### src/rtl/rram_loader_pkg.sv
// Shared types and header layout for the RRAM host loader.
package rram_loader_pkg;

  typedef enum logic [1:0] {
    ST_IDLE  = 2'd0,
    ST_INSTR = 2'd1,
    ST_DATA  = 2'd2,
    ST_DROP  = 2'd3
  } state_t;

  localparam logic [3:0] TYPE_INSTR = 4'h1;
  localparam logic [3:0] TYPE_DATA  = 4'h2;

  localparam int HDR_TYPE_LSB = 60;
  localparam int HDR_TYPE_W   = 4;
  localparam int HDR_CORE_LSB = 58;
  localparam int HDR_CORE_W   = 2;
  localparam int HDR_LEN_LSB  = 0;

  localparam int INSTR_WIDTH_DFLT  = 4;
  localparam int OPCODE_WIDTH_DFLT = 16;
  localparam int INSTR_W = INSTR_WIDTH_DFLT + OPCODE_WIDTH_DFLT;

endpackage

### src/rtl/rram_instr_unpacker.sv
// Holds one payload word and emits its three instruction slots, one per cycle.
// A slot waits while the FIFO is full; din stays on that slot until it goes.
module rram_instr_unpacker
  import rram_loader_pkg::*;
#(
  parameter int W  = INSTR_W,
  parameter int LW = 16
) (
  input  logic          CLK,
  input  logic          rst_n,
  input  logic          i_load,
  input  logic [3*W-1:0] i_data,
  input  logic [LW-1:0] i_cnt,
  input  logic          i_full,
  output logic          o_buf_vld,
  output logic          o_push,
  output logic          o_push_n,
  output logic [W-1:0]  o_din
);

  logic [3*W-1:0] r_buf;
  logic           r_buf_vld;
  logic [1:0]     r_slot;
  logic           w_last;

  assign o_push    = r_buf_vld & ~i_full & rst_n;
  assign o_push_n  = ~o_push;
  assign o_buf_vld = r_buf_vld;
  // The word is finished after slot 2 or when this push drains the packet.
  assign w_last    = (r_slot == 2'd2) || (i_cnt == LW'(1));

  always_ff @(posedge CLK) begin
    if (!rst_n) begin
      r_buf     <= '0;
      r_buf_vld <= 1'b0;
      r_slot    <= 2'd0;
    end else if (i_load) begin
      r_buf     <= i_data;
      r_buf_vld <= 1'b1;
      r_slot    <= 2'd0;
    end else if (o_push) begin
      if (w_last) begin
        r_buf_vld <= 1'b0;
        r_slot    <= 2'd0;
      end else begin
        r_slot <= r_slot + 2'd1;
      end
    end
  end

  always_comb begin
    o_din = r_buf[W-1:0];
    case (r_slot)
      2'd0:    o_din = r_buf[W-1:0];
      2'd1:    o_din = r_buf[2*W-1:W];
      default: o_din = r_buf[3*W-1:2*W];
    endcase
  end

endmodule

### src/rtl/rram_host_loader.sv
// Parses host packets into instruction / input-data FIFO pushes; DATA words pass with zero latency,
// INSTR words unpack at one slot per cycle. Host is stalled via s_ready; FIFO full stalls pushes combinationally.
module rram_host_loader
  import rram_loader_pkg::*;
#(
  parameter int INSTR_WIDTH  = 4,
  parameter int OPCODE_WIDTH = 16,
  parameter int DATAIN_WIDTH = 64,
  parameter int LEN_WIDTH    = 16
) (
  input  logic                              CLK,
  input  logic                              rst_n,
  input  logic [1:0]                        CORE_SEL,
  input  logic                              s_valid,
  output logic                              s_ready,
  input  logic [DATAIN_WIDTH-1:0]           s_data,
  output logic                              push_n_instFIFO,
  input  logic                              full_instFIFO,
  output logic [INSTR_WIDTH+OPCODE_WIDTH-1:0] din_instFIFO,
  output logic                              push_n_iFIFO,
  input  logic                              full_iFIFO,
  output logic [DATAIN_WIDTH-1:0]           din_iFIFO,
  output logic                              busy,
  output logic                              pkt_done,
  output logic                              err_hdr
);

  localparam int IW = INSTR_WIDTH + OPCODE_WIDTH;

  state_t               r_state, w_state_nxt;
  logic [LEN_WIDTH-1:0] r_cnt, w_cnt_nxt, w_dec;
  logic                 r_drop_instr, w_drop_instr_nxt;
  logic                 r_pkt_done, w_done_nxt;
  logic                 r_err_hdr, w_err_nxt;
  logic                 w_s_ready, w_push_i, w_load;
  logic                 w_buf_vld, w_ins_push;
  logic [3:0]           w_type;
  logic [1:0]           w_core;
  logic [LEN_WIDTH-1:0] w_len;

  assign w_type = s_data[HDR_TYPE_LSB +: HDR_TYPE_W];
  assign w_core = s_data[HDR_CORE_LSB +: HDR_CORE_W];
  assign w_len  = s_data[HDR_LEN_LSB +: LEN_WIDTH];

  rram_instr_unpacker #(.W(IW), .LW(LEN_WIDTH)) u_unpack (
    .CLK       (CLK),
    .rst_n     (rst_n),
    .i_load    (w_load),
    .i_data    (s_data[3*IW-1:0]),
    .i_cnt     (r_cnt),
    .i_full    (full_instFIFO),
    .o_buf_vld (w_buf_vld),
    .o_push    (w_ins_push),
    .o_push_n  (push_n_instFIFO),
    .o_din     (din_instFIFO)
  );

  always_ff @(posedge CLK) begin
    if (!rst_n) begin
      r_state      <= ST_IDLE;
      r_cnt        <= '0;
      r_drop_instr <= 1'b0;
      r_pkt_done   <= 1'b0;
      r_err_hdr    <= 1'b0;
    end else begin
      r_state      <= w_state_nxt;
      r_cnt        <= w_cnt_nxt;
      r_drop_instr <= w_drop_instr_nxt;
      r_pkt_done   <= w_done_nxt;
      r_err_hdr    <= w_err_nxt;
    end
  end

  always_comb begin
    w_state_nxt      = r_state;
    w_cnt_nxt        = r_cnt;
    w_drop_instr_nxt = r_drop_instr;
    w_done_nxt       = 1'b0;
    w_err_nxt        = 1'b0;
    w_s_ready        = 1'b0;
    w_push_i         = 1'b0;
    w_load           = 1'b0;
    w_dec            = LEN_WIDTH'(1);
    case (r_state)
      ST_IDLE: begin
        w_s_ready = 1'b1;
        if (s_valid) begin
          w_cnt_nxt = w_len;
          if (w_type != TYPE_INSTR && w_type != TYPE_DATA) begin
            w_err_nxt = 1'b1;
          end else if (w_len == '0) begin
            w_done_nxt = 1'b1;
          end else if (w_core != CORE_SEL) begin
            w_state_nxt      = ST_DROP;
            w_drop_instr_nxt = (w_type == TYPE_INSTR);
          end else begin
            w_state_nxt = (w_type == TYPE_INSTR) ? ST_INSTR : ST_DATA;
          end
        end
      end
      ST_INSTR: begin
        w_s_ready = ~w_buf_vld;
        w_load    = s_valid & ~w_buf_vld;
        if (w_ins_push) begin
          w_cnt_nxt = r_cnt - LEN_WIDTH'(1);
          if (r_cnt == LEN_WIDTH'(1)) begin
            w_state_nxt = ST_IDLE;
            w_done_nxt  = 1'b1;
          end
        end
      end
      ST_DATA: begin
        w_s_ready = ~full_iFIFO;
        w_push_i  = s_valid & ~full_iFIFO;
        if (w_push_i) begin
          w_cnt_nxt = r_cnt - LEN_WIDTH'(1);
          if (r_cnt == LEN_WIDTH'(1)) begin
            w_state_nxt = ST_IDLE;
            w_done_nxt  = 1'b1;
          end
        end
      end
      default: begin
        w_s_ready = 1'b1;
        // A dropped INSTR word carries up to three instructions.
        if (r_drop_instr)
          w_dec = (r_cnt < LEN_WIDTH'(3)) ? r_cnt : LEN_WIDTH'(3);
        if (s_valid) begin
          w_cnt_nxt = r_cnt - w_dec;
          if (r_cnt <= w_dec) begin
            w_state_nxt = ST_IDLE;
            w_done_nxt  = 1'b1;
          end
        end
      end
    endcase
    if (!rst_n) begin
      w_s_ready = 1'b0;
      w_push_i  = 1'b0;
      w_load    = 1'b0;
    end
  end

  assign s_ready      = w_s_ready;
  assign push_n_iFIFO = ~w_push_i;
  assign din_iFIFO    = s_data;
  assign busy         = (r_state != ST_IDLE);
  assign pkt_done     = r_pkt_done;
  assign err_hdr      = r_err_hdr;

endmodule
### config.mk
export PLATFORM = ihp-sg13g2
export DESIGN_NAME = rram_host_loader
export DESIGN_NICKNAME = d
export VERILOG_FILES = /design/src/rtl/rram_loader_pkg.sv /design/src/rtl/rram_instr_unpacker.sv /design/src/rtl/rram_host_loader.sv
export SDC_FILE = /design/constraint.sdc
export NUM_CORES = 1
export LEC_CHECK = 0
export BUFFER_PORTS_ARGS = -buffer_cell sg13g2_buf_4
export CAP_MARGIN = 15
export CORE_ASPECT_RATIO = 1.1
export CORE_MARGIN = 20
export CORE_UTILIZATION = 55
export DETAILED_ROUTE_END_ITERATION = 12
export PLACE_DENSITY_LB_ADDON = 0.12
export SLEW_MARGIN = 20
export SYNTH_ARGS = -nofsm -noshare
export SYNTH_HDL_FRONTEND = slang
export SYNTH_HIERARCHICAL = 1
export SYNTH_SLANG_ARGS = --single-unit
### constraint.sdc
create_clock -name CLK -period 1.96 [get_ports CLK]
set_clock_uncertainty 0.1 [all_clocks]
set_input_delay 0.196 -clock CLK [delete_from_list [all_inputs] [get_ports CLK]]
set_output_delay 0.196 -clock CLK [all_outputs]
set_load 0.03 [all_outputs]
# After elaboration in Yosys (flattened, before gate mapping)
# Index checks and enable logic that the tools add are counted.
# op_classes
addsub	3
order_cmp	2
n_eq_ne	14
muxes	40
bitwise	12
n_reduce_logical	17
# ops
cell	count
16-bit 2-to-1 mux	7
16-bit one-hot mux with 3 select lines	1
20-bit one-hot mux with 2 select lines	1
2-bit 2-to-1 mux	11
1-bit 2-to-1 mux	17
16-bit by 1-bit == test with 1-bit output, second input constant	1
16-bit less-or-equal comparator	1
16-bit zero test	1
16-bit by 2-bit less-than comparator with 1-bit output, second input constant	1
16-bit by 1-bit subtractor with 16-bit output, second input constant	1
16-bit subtractor	1
2-bit inequality test, second input constant	4
1-bit NOT	8
7-bit AND reduction	1
2-bit one-hot mux with 3 select lines	1
2-bit nonzero test	3
5-bit AND reduction	1
1-bit AND	4
2-bit by 1-bit == test with 1-bit output, second input constant	2
2-bit == test, second input constant	2
4-bit by 1-bit == test with 1-bit output, second input constant	1
2-bit zero test	2
4-bit by 1-bit inequality test with 1-bit output, second input constant	1
4-bit by 2-bit inequality test with 1-bit output, second input constant	1
other kinds (14)	14
# totals
regBits	84
inputBits	71
out_inout_bits	90

# Logic depth before layout (Yosys ltp)
# Gate-level depths: netlist of the first run.
# logic_depth
depth_word	8
mapped_depth	10
mapped_depth_nobuf	8

# Cells and area by module
# Netlist of the first run, hierarchy kept.
# by_module_without_submodules
module	instances	cells_each	area_each_um2	seq_area_each_um2
rram_instr_unpacker	1	309	5893.1	3086.3
rram_host_loader	1	381	4466.8	1028.8

# Worst setup path before layout of the first run
# No wires, ideal clock.
# synth_timing
path_kind	input to register
start	input port rst_n
end	register r_cnt[3]
setup_ns	0.124
t_arrival_ns	1.197
setup_slack_ns	0.540
path_stages	10
n_path_buf	2
cell_sequence	buf_8 and2_2 nand2b_2 inv_4 o21ai_1 nor2_1 buf_1 nand3_1 o21ai_1 a21oi_1
# synth_between
elab_chain_len	3
# synth_rtl
item	line	rtl
start, declared	rram_host_loader.sv:12	input logic rst_n,
1-bit AND	rram_instr_unpacker.sv:26	assign o_push = r_buf_vld & ~i_full & rst_n;
named net w_ins_push	rram_host_loader.sv:36	logic w_buf_vld, w_ins_push;
2-bit by 1-bit inequality test with 1-bit output (no source line)	-	
4-bit AND reduction (no source line)	-	
end signal, assigned	rram_host_loader.sv:67	r_cnt <= w_cnt_nxt;
end, declared	rram_host_loader.sv:31	logic [LEN_WIDTH-1:0] r_cnt, w_cnt_nxt, w_dec;
# The timed path passes the listed nets, and every way through them passes these cells.
# A chain may end at the register's enable or synchronous reset.

# Worst setup path after layout of the first run
# layout_timing
start	register r_state[0]
end	output port s_ready
# layout_between
elab_chain_len	3
word_cells_on_any_way	4
# layout_rtl
item	line	rtl
start, declared	rram_host_loader.sv:30	state_t r_state, w_state_nxt;
start signal, assigned	rram_host_loader.sv:66	r_state <= w_state_nxt;
2-bit == test or 2-bit by 1-bit == test with 1-bit output (tied branches)	-	
1-bit one-hot mux with 2 select lines (*)	rram_host_loader.sv:84	case (r_state)
1-bit 2-to-1 mux (*)	rram_host_loader.sv:137	if (!rst_n) begin
end, declared	rram_host_loader.sv:15	output logic s_ready,
# Mark *: on every way between the ends. The rest lies on a longest branch, timed or not.

==> flow_summary.ini, run 1 <==
[clock_network]
cts_resized = 0
htreeDepth = 4
clk_latency_ns = 0.30
cts.hold.buffers_added = 0
root_buffer = buf_8
post-cts-setup-buffers = 0
cts.sinks = 84
tritoncts = built
clk_pin_slew_worst_paths_ns = 0.03
cts_made_buffers = 17
cts_buffer_depth = 2

[timing]
slew_headroom = 0.854
setup_tns_ns = 0
period_needed_ns = 1.73
fmax_mhz = 578
fin_crit_sh = 0.882
finalSetupViolations = 0
fin_hold_ws_ns = 0.0385
drv_fanout = 1
finalWorstSetupSlack_ns = 0.231
hold_viol_final = 0
slew_viol_final = 0
worstMarginPinSlew_ns = 0.367
rsz0062_at_grt = no

[power]
p_per_area_mw_per_mm2 = 367
p_leak_nw = 394
finalPower_mw = 5.00
irDropWorstVdd_v = 0.0115

[global_route]
groute.usage.overall = 0.109
grt_max_degree = 17
overflow = 0
grt_pass1_wl_um = 38800
grt_pass1_vias = 5480
antenna_found_initial = 0

[final_layout]
final_cell_count_no_fill = 918
n_antenna_cell = 0
drive_gt1_frac = 0.219
layout-area-overhead-vs-synth_pct = 31.6
fillers = 816
nets = 979

[die]
start_util = 0.567
dieArea_mm2 = 0.0314
core_area_mm2 = 0.0183
die_width_um = 171
ios = 161
taps = 0
die_h_um = 184
num_rows = 37

[routing]
vias = 5551
viasPerCell = 6.05
ant_nets = 0
wl_per_cell_um = 27.6
drc = 0
wl_um = 25400
dr.pass1.iters = 4
detail_route.iter0.violations = 319

[worst_setup_path]
crit_arrival_ns = 1.43
start_kind = flip-flop
critPathKind = reg -> out
crit_required_ns = 1.66
worstPathMaxFanout = 8
cp-end-kind = output pin

[logic_synthesis]
yosys-top-cells-count = buf_1, dfrbpq_1, and2_1, o21ai_1, mux2_1
yosysMostFrequentCell = buf_1
netlist.area_leader.share = 0.397
synthCells = 690
syn_avg_cell_area_um2 = 15.0
synthTopCellsByArea = dfrbpq_1, mux2_1, buf_1
yosys.area_share.simple = 0.243
synth_compound_area_frac = 0.130
synthFlopType = dfrbpq_1
yosysUniqueCellTypes = 38
synth_xor_area_frac = 0.0154
yosysTopAreaCell = dfrbpq_1
synth_comb_area_leader = simple AND/OR/NAND/NOR gates
synth_seq_area_share = 0.397
muxShareOfSynthArea = 0.110
yosys_warnings = 4
synth.cell_area_mm2 = 0.0104
synth_seq_cells = 84

[outcome]
violations = fanout limit
outcome = finished with violations

[placement]
placedCellCount = 889
hpwl_um = 21000
gp_congestion = 0.525
io_buffers = 160
pre_cts_slack_ns = 0.313

[job]
cap_violations = 0

[worst_hold_path]
hp-class = in -> reg
logic make-up after synthesis:
family / after synthesis
and+or+nand+nor: 265
muxes: 63
DFF: 84
other: 2
AOI/OAI and AO/OA: 138
buffers and inverters: 127
xor gates and xnor gates: 11
path summary, 6_finish.rpt:
path / startpoint / to / slack [ns] / depth (start not counted)
worst max-delay path: r_state[0] / s_ready / 0.23 / 4
worst min-delay path: full_instFIFO / u_unpack/o_buf_vld / 0.04 / 3
worst max register to register: r_cnt[3] / r_cnt[13] / 0.30 / 7
worst min register to register: u_unpack/r_slot[1] / u_unpack/r_slot[1] / 0.25 / 2
where the power goes:
| part | total, mW | internal (mW) | switching [mW] |
|---|---|---|---|
| sequential | 2.43 | 2.39 | 0.0442 |
| clock | 1.81 | 1.24 | 0.569 |
| combinational | 0.766 | 0.315 | 0.451 |
per-layer routing:
layer | track usage | vias to the layer above | wire [µm]
Metal5 | 0 | - | 5
Metal3 | 0.148 | 294 | 9840
Metal4 | 0.0100 | 4 | 2000
Metal2 | 0.297 | 2476 | 13500
Metal1 | - | 2777 | -
registers in the layout (all words and copies together), names as in the netlist:
signal and cells:
u_unpack/r_slot 2, pkt_done 1, r_drop_instr 1, err_hdr 1, u_unpack/r_buf 60, u_unpack/o_buf_vld 1
r_cnt 16, r_state 2
placed cells by master (no fill, tap or decap), drive strengths merged, types with 22 or more instances in the layout:
| master | count |
|---|---|
| buf | 243 |
| dfrbpq | 84 |
| tiehi | 84 |
| and2 | 67 |
| o21ai | 64 |
| mux2 | 63 |
| a21oi | 49 |
| nand2 | 48 |
| inv | 30 |
| nor2b | 28 |
| nand3 | 22 |
area by class of cell:
type                            instances  area (µm²)  area share
Multi-Input combinational cell        477        5170       0.380
Sequential cell                        84        4120       0.302
Timing Repair Buffer                  226        2820       0.207
Clock buffer                           17         749      0.0550
Tie cell                               84         610      0.0447
Inverter                               18         103     0.00759
Clock inverter                         12        65.3     0.00479
worst max-delay path, cell delays in order (launching register included):
cell,delay (ns)
dfrbpq_1,0.27
buf_1,0.18
nor2b_1,0.35
a221oi_1,0.21
buf_4,0.14
per-stage QoR:
stage | utilization | area (µm²)
4_1_cts | 0.747 | 13600
3_3_place_gp | 0.702 | 12800
3_5_place_dp | 0.702 | 12800
5_1_grt | 0.747 | 13600
2_1_floorplan | - | 11000
6_report | 0.747 | 13600
Power figures use the tool's default switching activity.
==> inputs of run 2 (changes only) <==
Settings changed: ABC_AREA set to 1, CORE_UTILIZATION 55 to 54.
==> run 2 against run 1 <==
The run still ends with fanout limit unresolved. Die area shrank 6.2%. Setup slack got worse by 0.088 ns. Largest power group unchanged. Highest routed layer is now Metal4. Register-to-register slack better by 0.03 ns.
==> flow_summary.ini, run 2 <==
[global_route]
groute.usage.overall = 0.113
overflow = 0
grt_pass1_wl_um = 37700
antenna_found_initial = 0
grt_max_degree = 17
grt_pass1_vias = 5469

[worst_setup_path]
start_kind = primary input
cp-end-kind = flip-flop
crit_arrival_ns = 1.91
critPathKind = in -> reg
crit_required_ns = 2.06
worstPathMaxFanout = 8

[clock_network]
root_buffer = buf_4
htreeDepth = 4
tritoncts = built
cts_buffer_depth = 2
cts.hold.buffers_added = 61
cts.sinks = 84
clk_pin_slew_worst_paths_ns = 0.04
cts_made_buffers = 17
post-cts-setup-buffers = 0
cts_resized = 0
clk_latency_ns = 0.33

[logic_synthesis]
muxShareOfSynthArea = 0
yosysMostFrequentCell = nand2_1
synthFlopType = dfrbpq_1
netlist.area_leader.share = 0.440
yosys_warnings = 4
synth_seq_cells = 84
yosys-top-cells-count = nand2_1, inv_1, o21ai_1, dfrbpq_1, buf_1
synth_xor_area_frac = 0.0124
synth.cell_area_mm2 = 0.00936
yosys.area_share.simple = 0.213
syn_avg_cell_area_um2 = 13.0
synth_comb_area_leader = simple AND/OR/NAND/NOR gates
synth_seq_area_share = 0.440
synthTopCellsByArea = dfrbpq_1, nand2_1, o21ai_1
yosysTopAreaCell = dfrbpq_1
yosysUniqueCellTypes = 27
synthCells = 718
synth_compound_area_frac = 0.189

[routing]
wl_per_cell_um = 24.7
viasPerCell = 5.55
wl_um = 24700
vias = 5563
dr.pass1.iters = 5
detail_route.iter0.violations = 390
drc = 0
ant_nets = 0

[power]
p_int_mw = 3.84
p_leak_nw = 322
seqPwrFrac = 0.510
p_switching_mw = 1.54
swShare = 0.286
p_per_area_mw_per_mm2 = 405
pwr-share-clk = 0.207
p_comb_frac = 0.284
irDropWorstVdd_v = 0.00469

[timing]
period_needed_ns = 1.82
setup_tns_ns = 0
drv_fanout = 1
slew_headroom = 0.881
worstMarginPinSlew_ns = 0.299
fmax_mhz = 551
fin_crit_sh = 0.927
rsz0062_at_grt = no
slew_viol_final = 0
finalSetupViolations = 0
hold_viol_final = 0

[final_layout]
layout-area-overhead-vs-synth_pct = 41.9
final_common_cell = buf_4
largest_reg_flops = 60
n_antenna_cell = 0
fillers = 641
nets = 1063
drive_gt1_frac = 0.201
top_regs = u_unpack/r_buf (60), r_cnt (16)
final_cell_count_no_fill = 1002
top_register = u_unpack/r_buf
mostFrequentLayoutCells = buf_4, nand2_1, inv_1

[die]
ios = 161
core_area_mm2 = 0.0166
dieArea_mm2 = 0.0295
start_util = 0.565
num_rows = 35
taps = 0
die_h_um = 178
die_width_um = 166

[placement]
gp_congestion = 0.507
hpwl_um = 18700
placedCellCount = 911
io_buffers = 160

[worst_hold_path]
hp-class = in -> reg

[outcome]
violations = fanout limit
outcome = finished with violations

[job]
cap_violations = 0
-- run 2: power groups by stage --
stage	clock network, mW	logic [mW]	registers (mW)
2_1_floorplan	0	0.974	2.73
3_3_place_gp	0	1.37	2.76
3_5_place_dp	0	1.41	2.77
4_1_cts	1.12	1.49	2.74
5_1_grt	1.19	1.67	2.76
6_report	1.11	1.53	2.74
-- run 2: logic make-up after synthesis --
logic type             count (synthesis)
AO/OA/AOI/OAI                        181
flip-flops                            84
XOR/XNOR                               8
AND/OR/NAND/NOR                      248
buffers and inverters                195
other                                  2
-- run 2: metrics by stage --
| step | utilization | area, µm² | setup slack (ns) | hold WS (ns) | total power [mW] |
|---|---|---|---|---|---|
| finish | 0.802 | 13300 | 0.144 | 0.0317 | 5.38 |
| floorplan | - | 9960 | 0.592 | 0.167 | 3.70 |
| global placement | 0.713 | 11800 | 0.341 | 0.182 | 4.13 |
| detailed placement | 0.713 | 11800 | 0.211 | 0.184 | 4.18 |
| global route | 0.802 | 13300 | 0.0366 | 0.0305 | 5.62 |
| CTS | 0.801 | 13300 | 0.347 | 0.000630 | 5.35 |
-- run 2: layer usage --
metal | global-route usage | wire [µm]
Metal5 | 0 | 0
Metal2 | 0.314 | 13900
Metal3 | 0.153 | 9610
Metal4 | 0.00153 | 1230
-- run 2: path summary, 6_finish.rpt --
| check | cells after the start | start | endpoint | slack, ns |
|---|---|---|---|---|
| min reg2reg | 2 | u_unpack/r_buf[39] | u_unpack/r_buf[39] | 0.21 |
| max | 10 | rst_n | u_unpack/r_buf[12] | 0.14 |
| max reg2reg | 11 | r_cnt[8] | r_cnt[13] | 0.33 |
| min | 3 | full_instFIFO | u_unpack/r_slot[0] | 0.03 |
-- run 2: critical path, cell delays in order --
cell and delay [ns]:
dlygate4sd3_1 0.35, buf_4 0.09, buf_1 0.15, buf_1 0.19, buf_1 0.18, buf_1 0.18, buf_1 0.19, buf_1 0.21
o21ai_1 0.08, a21oi_1 0.10
-- run 2: layout make-up --
type	count	area, µm²	share of cell area
Tie cell	84	610	0.0459
Multi-Input combinational cell	437	3880	0.292
Clock buffer	17	392	0.0295
Inverter	96	523	0.0393
Sequential cell	84	4120	0.310
Timing Repair Buffer	272	3700	0.279
Clock inverter	12	65.3	0.00492
==> inputs of run 3 (changes only) <==
Settings changed: CORE_UTILIZATION 54 to 55, CTS_BUF_LIST set to sg13g2_buf_8.
==> run 3 against run 2 <==
The run still ends with fanout limit unresolved. Cell count is 5.9% lower. Clock power barely moved. Flip-flop and latch count is the same. Design area fell by 7.4%. Sequential power hardly changed. Count of clock-buffer cells in the layout unchanged. Critical endpoint is now r_cnt[13].
==> flow_summary.ini, run 3 (synthesized netlist as in run 2, its figures left out) <==
[routing]
viasPerCell = 5.58
detail_route.iter0.violations = 343
vias = 5258
ant_nets = 0
drc = 0
wl_per_cell_um = 23.8
wl_um = 22400
dr.pass1.iters = 4

[clock_network]
cts.hold.buffers_added = 0
tritoncts = built
cts.sinks = 84
root_buffer = buf_8
cts_made_buffers = 17
clk_pin_slew_worst_paths_ns = 0.03
htreeDepth = 4
cts_buffer_depth = 2
clk_latency_ns = 0.23
post-cts-setup-buffers = 0
cts_resized = 0

[final_layout]
fin_area_mm2 = 0.0123
largest_reg_flops = 60
top_register = u_unpack/r_buf
mostFrequentLayoutCells = buf_4, nand2_1, inv_1
regArea_mm2 = 0.00412
n_antenna_cell = 0
nets = 1004
multi_input_area_mm2 = 0.00388
top_regs = u_unpack/r_buf (60), r_cnt (16)
drive_gt1_frac = 0.214
layout-area-overhead-vs-synth_pct = 31.5
fillers = 750
final_common_cell = buf_4

[timing]
hold_viol_final = 0
slew_headroom = 0.867
drv_fanout = 1
finalSetupViolations = 0
fmax_mhz = 585
fin_crit_sh = 0.872
period_needed_ns = 1.71
setup_tns_ns = 0
slew_viol_final = 0
rsz0062_at_grt = no
worstMarginPinSlew_ns = 0.334

[global_route]
grtUsagemetal3 = 0.144
groute.usage.overall = 0.102
grt_pass1_vias = 5114
grt_use_metal4 = 0.000622
grt_use_metal2 = 0.280
busiest_layer = Metal2
grt_max_degree = 17
antenna_found_initial = 0
overflow = 0
grt_pass1_wl_um = 33800

[worst_hold_path]
holdPathEnd = u_unpack/r_buf[29]
hp-class = in -> reg
hp-start = s_data[29]
whs_path_depth = 3

[outcome]
outcome = finished with violations
violations = fanout limit

[power]
p_per_area_mw_per_mm2 = 431
p_leak_nw = 341
p_switching_mw = 1.51
pwr-share-clk = 0.209
seqPwrFrac = 0.517
p_comb_frac = 0.274
irDropWorstVdd_v = 0.00732
p_int_mw = 3.80
swShare = 0.285

[die]
die_width_um = 164
num_rows = 35
core_area_mm2 = 0.0164
taps = 0
die_h_um = 177
dieArea_mm2 = 0.0291
start_util = 0.571
ios = 161

[worst_setup_path]
crit_path_start = r_cnt[8]
r2r_start = r_cnt[8]
crit_arrival_ns = 1.72
reg2reg_depth = 11
rrSetupSlack_ns = 0.25
reg2reg_to = r_cnt[13]
crit_required_ns = 1.97
critPathKind = reg -> reg
start_kind = flip-flop
cp-end-kind = flip-flop
worstPathMaxFanout = 6

[placement]
place_area_mm2 = 0.0118
io_buffers = 160
hpwl_um = 19000
gp_congestion = 0.508

[job]
cap_violations = 0
-- run 3: how the worst max path moves through the flow --
stage,slack [ns],cells past startpoint,to
after floorplan,0.59,10,r_cnt[12]
after global placement,0.34,11,r_cnt[13]
after detailed placement,0.29,11,r_cnt[13]
after CTS,0.27,11,r_cnt[13]
after global routing,0.09,11,r_cnt[13]
final,0.25,11,r_cnt[13]
-- run 3: final cells by class --
| cell class | instances | share of cell area |
|---|---|---|
| sequential | 84 | 0.334 |
| multi-input combinational | 437 | 0.315 |
| timing repair buffer | 213 | 0.220 |
| tie | 84 | 0.0495 |
| inverter | 96 | 0.0425 |
| clock buffer | 17 | 0.0326 |
| clock inverter | 12 | 0.00531 |
-- run 3: power groups by stage --
stage	clock network, mW	logic [mW]	registers (mW)
floorplan	0	0.974	2.73
global placement	0	1.37	2.76
detailed placement	0	1.43	2.77
CTS	1.13	1.44	2.74
global route	1.20	1.59	2.76
finish	1.11	1.45	2.75
-- run 3: stage by stage --
stage	cells	utilization	hold slack, ns	setup slack, ns	power (mW)
after floorplan	800	-	0.167	0.592	3.70
after global placement	914	0.723	0.183	0.337	4.13
after detailed placement	914	0.723	0.197	0.292	4.19
after CTS	943	0.751	0.0238	0.272	5.31
after global routing	943	0.751	0.0226	0.0901	5.55
final	943	0.751	0.0374	0.251	5.31
-- run 3: worst max-delay path: stages (launching register included) --
cell and delay [ns]:
dfrbpq_1 0.25, nor2_2 0.09, nand2_2 0.08, nor2_2 0.07
nand3_1 0.08, nand3_1 0.28, nor3_2 0.25, nand3_1 0.17
nand2_1 0.08, nand2_2 0.06, nand2_2 0.04, a21oi_2 0.05
-- run 3: layer usage --
layer   wire length (µm)  up-vias
Metal3              9000      218
Metal5                 0        -
Metal2             12300     2344
Metal1                 -     2696
Metal4              1090        0
